--- src/rtl/custom_rptr_empty_if.sv ---
// custom_rptr_empty_if: read-side FIFO control bundle (read request, synced write pointer input, flags and pointers)
interface custom_rptr_empty_if #(parameter int ADDRSIZE = 4);
    logic                ren;
    logic [ADDRSIZE:0]   wptr_g_i;
    logic                fifo_empty;
    logic                fifo_almost_empty;
    logic [ADDRSIZE-1:0] rd_addr;
    logic [ADDRSIZE:0]   rptr_g;
    logic [ADDRSIZE:0]   rd_level;
    modport master(output ren, wptr_g_i, input fifo_empty, fifo_almost_empty, rd_addr, rptr_g, rd_level);
    modport slave(input ren, wptr_g_i, output fifo_empty, fifo_almost_empty, rd_addr, rptr_g, rd_level);
endinterface

--- src/rtl/custom_rptr_empty.sv ---
// custom_rptr_empty: async FIFO read pointer, empty/almost-empty flags; RPTR_LEVEL_EN builds the rd_level occupancy output
module custom_rptr_empty #(parameter int ADDRSIZE = 4) (
    input logic rclk_i,
    input logic rrst_i,
    custom_rptr_empty_if.slave bus
);
    logic [ADDRSIZE:0] sync1, sync2, rbin_reg, rbin_next, rgray_next;
    logic empty_val, almost_val;
    always_comb begin
        rbin_next  = rbin_reg + (ADDRSIZE+1)'(bus.ren & ~bus.fifo_empty);
        rgray_next = (rbin_next >> 1) ^ rbin_next;
        empty_val  = rgray_next == sync2;
    end
    assign bus.rd_addr = rbin_reg[ADDRSIZE-1:0];
`ifdef RPTR_LEVEL_EN
    logic [ADDRSIZE:0] wbin_sync, level_next;
    always_comb begin
        wbin_sync = '0;
        for (int i = 0; i <= ADDRSIZE; i++) wbin_sync[i] = ^(sync2 >> i);
        level_next = wbin_sync - rbin_next;
        almost_val = empty_val | (level_next == (ADDRSIZE+1)'(1));
    end
    always_ff @(posedge rclk_i) bus.rd_level <= rrst_i ? '0 : level_next;
`else
    logic [ADDRSIZE:0] rbin_plus, rgray_plus;
    // one more read would land exactly on the write pointer: same as level == 1
    always_comb begin
        rbin_plus  = rbin_next + (ADDRSIZE+1)'(1);
        rgray_plus = (rbin_plus >> 1) ^ rbin_plus;
        almost_val = empty_val | (rgray_plus == sync2);
    end
    assign bus.rd_level = '0;
`endif
    always_ff @(posedge rclk_i) begin
        if (rrst_i) begin
            sync1                 <= '0;
            sync2                 <= '0;
            rbin_reg              <= '0;
            bus.rptr_g            <= '0;
            bus.fifo_empty        <= 1'b1;
            bus.fifo_almost_empty <= 1'b1;
        end else begin
            sync1                 <= bus.wptr_g_i;
            sync2                 <= sync1;
            rbin_reg              <= rbin_next;
            bus.rptr_g            <= rgray_next;
            bus.fifo_empty        <= empty_val;
            bus.fifo_almost_empty <= almost_val;
        end
    end
endmodule

--- src/flat_wrapper.sv ---
// flat-port wrapper written by rule: the top's interface ports become plain ports
module custom_rptr_empty_flat 
#(parameter int ADDRSIZE = 4)
  (rclk_i, rrst_i, bus_ren, bus_wptr_g_i, bus_fifo_empty, bus_fifo_almost_empty, bus_rd_addr, bus_rptr_g, bus_rd_level);
  custom_rptr_empty_if #(.ADDRSIZE(ADDRSIZE)) bus_i ();
  input logic rclk_i;
  input logic rrst_i;
  input wire logic [$bits(bus_i.ren)-1:0] bus_ren;
  input wire logic [$bits(bus_i.wptr_g_i)-1:0] bus_wptr_g_i;
  output wire logic [$bits(bus_i.fifo_empty)-1:0] bus_fifo_empty;
  output wire logic [$bits(bus_i.fifo_almost_empty)-1:0] bus_fifo_almost_empty;
  output wire logic [$bits(bus_i.rd_addr)-1:0] bus_rd_addr;
  output wire logic [$bits(bus_i.rptr_g)-1:0] bus_rptr_g;
  output wire logic [$bits(bus_i.rd_level)-1:0] bus_rd_level;
  assign bus_i.ren = bus_ren;
  assign bus_i.wptr_g_i = bus_wptr_g_i;
  assign bus_fifo_empty = bus_i.fifo_empty;
  assign bus_fifo_almost_empty = bus_i.fifo_almost_empty;
  assign bus_rd_addr = bus_i.rd_addr;
  assign bus_rptr_g = bus_i.rptr_g;
  assign bus_rd_level = bus_i.rd_level;
  custom_rptr_empty #(.ADDRSIZE(ADDRSIZE)) u_core (.rclk_i(rclk_i), .rrst_i(rrst_i), .bus(bus_i));
endmodule
--- config.mk ---
export PLATFORM = asap7
export DESIGN_NAME = custom_rptr_empty_flat
export DESIGN_NICKNAME = d
export VERILOG_FILES = /design/src/rtl/custom_rptr_empty_if.sv /design/src/rtl/custom_rptr_empty.sv /design/src/flat_wrapper.sv
export SDC_FILE = /design/constraint.sdc
export NUM_CORES = 1
export LEC_CHECK = 0
export ABC_AREA = 1
export BUFFER_PORTS_ARGS = -buffer_cell BUFx2_ASAP7_75t_R
export CORE_ASPECT_RATIO = 1.4
export CORE_MARGIN = 1
export CORE_UTILIZATION = 60
export CORNER = TC
export DETAILED_ROUTE_END_ITERATION = 8
export GPL_TIMING_DRIVEN = 0
export PLACE_DENSITY = 0.83
export SYNTH_ARGS = -nofsm -noshare
export SYNTH_HDL_FRONTEND = slang
export SYNTH_SLANG_ARGS = --single-unit
--- constraint.sdc ---
# times in ps, capacitances in fF
create_clock -name rclk_i -period 700 [get_ports rclk_i]
set_input_delay 140 -clock rclk_i [delete_from_list [all_inputs] [get_ports rclk_i]]
set_output_delay 140 -clock rclk_i [all_outputs]
set_load 2 [all_outputs]
* Word-level counts from Yosys, hierarchy flattened
Cells that the tools add are included.
** Operators by class
- Add/sub/neg operators :: 2
- Multiply operators :: 0
- Divide/modulo/power cells :: 0
- Order comparisons :: 0
- Equality and inequality tests :: 2
- Shift operators :: 0
- Muxes and demuxes :: 0
- Bitwise gates (word level) :: 5
- Reductions and logical operators :: 0
** Operator list (number)
- $eq 5x5->1 :: 2
- $xor 4x5->5 :: 2
- $add 5x1->5 const B :: 1
- $add 5x5->5 :: 1
- $and 1x5->5 :: 1
- $not 1->5 :: 1
- $or 1x1->1 :: 1
** Storage, ports and cells
- Register bits :: 22
- Latch bits :: 0
- Bits in writable memories :: 0
- ROM bits :: 0
- Output and inout port bits :: 16
- Word-level logic and storage cells :: 15
- Memories :: 0

* Depth between registers and ports, before layout
- Depth in word-level cells :: 7
- Depth in mapped cells :: 11
- Mapped depth without buffers :: 11

* Least setup slack after synthesis
OpenSTA, ideal clock, no wires.
- Path type :: input to register
- From :: input bus_ren
- To :: register, netlist name u_core.bus.fifo_almost_empty
- Data arrival time :: 321.2 ps
- Required time :: 679.3 ps
- Slack :: 358.1 ps
- Stages on the path :: 9
- Path buffers :: 0
- Cells stage by stage :: NAND2x2 -> XOR2x2 -> NOR2x2 -> INVx4 -> NAND2x2 -> XOR2x1 -> XOR2x2 -> NAND2x1 -> OAI21x1
** Between the ends
- Longest elaborated chain between the ends :: 6
** Ends and longest elaborated chain
- start: declaration :: RTL line flat_wrapper.sv:8 : input wire logic [$bits(bus_i.ren)-1:0] bus_ren;
- $and 1x5->5 * :: RTL line custom_rptr_empty.sv:10 : rbin_next = rbin_reg + (ADDRSIZE+1)'(bus.ren & ~bus.fifo_empty);
- $add 5x5->5 * :: RTL line custom_rptr_empty.sv:10
- $add 5x1->5 :: RTL line custom_rptr_empty.sv:28 : rbin_plus = rbin_next + (ADDRSIZE+1)'(1);
- $xor 4x5->5 :: RTL line custom_rptr_empty.sv:29 : rgray_plus = (rbin_plus >> 1) ^ rbin_plus;
- $eq 5x5->1 :: RTL line custom_rptr_empty.sv:30 : almost_val = empty_val | (rgray_plus == sync2);
- $or 1x1->1 * :: RTL line custom_rptr_empty.sv:30
Mark *: on every way between the ends. The rest lies on a longest branch, timed or not.
A chain may end at the register's enable or synchronous reset.

==> impl_metrics.tcl <==
set metrics [dict create \
    drt-wirelength-per-cell_um 1.28 \
    synth_cells 149 \
    coreArea_um2 30.1 \
    cp_max_fo 6 \
    yosys_warnings 1 \
    clkTransAtPathRegs_ps 35 \
    rr_endpoint "u_core.bus.fifo_almost_empty" \
    syn_area_per_cell_um2 0.126 \
    hold_path.class "reg -> reg" \
    m2Wirelength_um 88 \
    dr_wl_m4_um 17 \
    grt_pass1_vias 1251 \
    grt_pass1_wl_um 509 \
    post_cts_resized 0 \
    ctsLongestPathBuffers 2 \
    hp-start "u_core.sync1[3]" \
    timing.rr.start "u_core.bus.fifo_empty" \
    drtIter0Drc 16 \
    rsz0062_at_grt "no" \
    start_util_pct 62.2 \
    numCtsBuffers 3 \
    cp.arrival_ps 201 \
    diodes 0 \
    finalMaxSlewViolations 0 \
    fillerInstances 181 \
    via_per_inst 5.20 \
    wl_um 285 \
    rr_worst_depth 11 \
    hpwl_um 245 \
    design_area_um2 21.9 \
    hold_viol_final 0 \
    status "finished, final reports clean" \
    htreeDepth 1 \
    synth-seq-cells 21 \
    use_m4_pct 2.43 \
    critPathCaptureType "output port" \
    netlist_area_um2 18.7 \
    maxCapViolCount 0 \
    fmax_ghz 2.94 \
    postCtsHoldBufs 0 \
    critPathKind "reg -> out" \
    overflow 0 \
    synth_seq_area_share_pct 32.7 \
    wl_m3_um 162 \
    rrSetupSlack_ps 401 \
    dpl_cell_area_um2 21.6 \
    fp.dieW_um 6.72 \
    cts.sinks 21 \
    final_common_cell "BUFx2" \
    min_period_ps 341 \
    cts_root_buf "BUFx2" \
    die_area_um2 57.8 \
    slew_headroom_pct 77.8 \
    cp.required_ps 560 \
    die_h_um 8.61 \
    timing.hold.ws_ps 48.7 \
    holdPathStages 1 \
    power_leakage_nw 19.1 \
    pin_count 24 \
    drc_errors 0 \
    fin_nets 184 \
    insertion_delay_ps 48 \
    grtUsagem2_pct 12.2 \
    postCtsSetupBuffers 0 \
    finalClockSkew_ps 3.52 \
    grt.busiest_layer "M3" \
    grt_max_degree 12 \
    use_m3_pct 15.3 \
    grt.total_usage_pct 7.07 \
    dr_total_vias 1160 \
    dr.pass1.iters 2 \
    final_cell_mix "29 x BUFx2, 21 x DFFHQNx1, 18 x INVx1, 18 x NOR2x1, 17 x NAND2x1" \
    ir_drop_uv 1250 \
    powerDensity_nw_per_um2 3270 \
    cts_tree "done" \
    portBuffers 18 \
    multi_input_area_um2 10.7 \
    finalSetupViolCount 0 \
    critPathLaunchType "register" \
    instances_no_fill 223 \
    layout-drive-gt1-share_pct 34.3 \
    tightest_slew_ps 71.2 \
    synth_cell_type_count 23 \
    dp.cells 219 \
    globalplace.congestion 0.493 \
    antenna_left 0 \
    finalCritPeriodShare_pct 48.7 \
    seqCellArea_um2 6.12 \
    tns_ps 0 \
    rows 24 \
    syn_to_final_growth_pct 17.0 \
    min_to "u_core.sync2[3]" \
    post-route-util_pct 72.8 \
]
Yosys cell counts:
cell | n | area [um2]
DFFHQNx1 | 21 | 6.12
AO21x1 | 1 | 0.0875
INVx2 | 3 | 0.175
NAND2x2 | 2 | 0.292
INVx4 | 2 | 0.175
INVx3 | 1 | 0.0729
AOI21x1 | 16 | 1.87
OR2x2 | 1 | 0.0875
BUFx3 | 1 | 0.0875
TIELOx1 | 1 | 0.0437
NAND3x1 | 3 | 0.481
NOR2x1 | 18 | 1.57
AND3x1 | 3 | 0.262
NOR2x2 | 4 | 0.583
AND2x2 | 8 | 0.700
XOR2x1 | 1 | 0.175
NAND2x1 | 17 | 1.49
XOR2x2 | 7 | 1.12
BUFx2 | 7 | 0.510
INVx1 | 18 | 0.787
NOR3x1 | 1 | 0.160
NAND3x2 | 2 | 0.583
OAI21x1 | 11 | 1.28
stage by stage:
step,setup slack [ps],power [mW]
floorplan,358,0.0536
global placement,320,0.0564
detailed placement,317,0.0567
CTS,358,0.0718
global route,352,0.0738
finish,359,0.0715
how the worst max path moves through the flow:
stage	startpoint	endpoint	slack, ps	cells past startpoint
after floorplan	bus_ren	u_core.bus.fifo_almost_empty	358	9
after detailed placement	bus_ren	u_core.bus.fifo_almost_empty	317	12
after CTS	u_core.rbin_reg[4]	bus_rptr_g[4]	358	3
after global routing	u_core.rbin_reg[4]	bus_rptr_g[4]	352	3
final	u_core.rbin_reg[4]	bus_rptr_g[4]	359	3
after global placement	bus_ren	u_core.bus.fifo_almost_empty	320	10
worst max-delay path, cell delays in order (launching register included):
cell      delay [ps]
DFFHQNx1          54
BUFx3             28
INVx1             36
BUFx2             34
where the power goes:
group	internal [mW]	switching, mW	total [mW]
Combinational	0.00692	0.00873	0.0157
Sequential	0.0375	0.00180	0.0394
Clock	0.00584	0.0106	0.0165
Total	0.0503	0.0212	0.0715
cell families (layout without fill, tap and decap cells):
group	Yosys count	after routing	synth area share [%]
buffers and inverters	32	54	9.66
other	1	5	0.234
DFF	21	21	32.7
AOI/OAI and AO/OA	28	28	17.3
xor gates and xnor gates	8	8	6.93
and+or+nand+nor	59	59	33.2
layer usage:
layer / part of all wire (%) / vias to the layer above
M1: - / 494
M2: 31 / 605
M3: 57 / 41
M4: 6.0 / 20
M5: 6.3 / 0
M6: 0 / 0
M7: 0 / -
layout make-up:
type | instances | area share [%]
Timing Repair Buffer | 18 | 5.99
Tie cell | 5 | 0.999
Sequential cell | 21 | 28.0
Inverter | 24 | 5.53
Buffer | 8 | 2.73
Tap cell | 48 | 6.39
Clock buffer | 4 | 1.33
Multi-Input combinational cell | 95 | 49.1
Note: power is estimated with default switching activity, not from simulation.
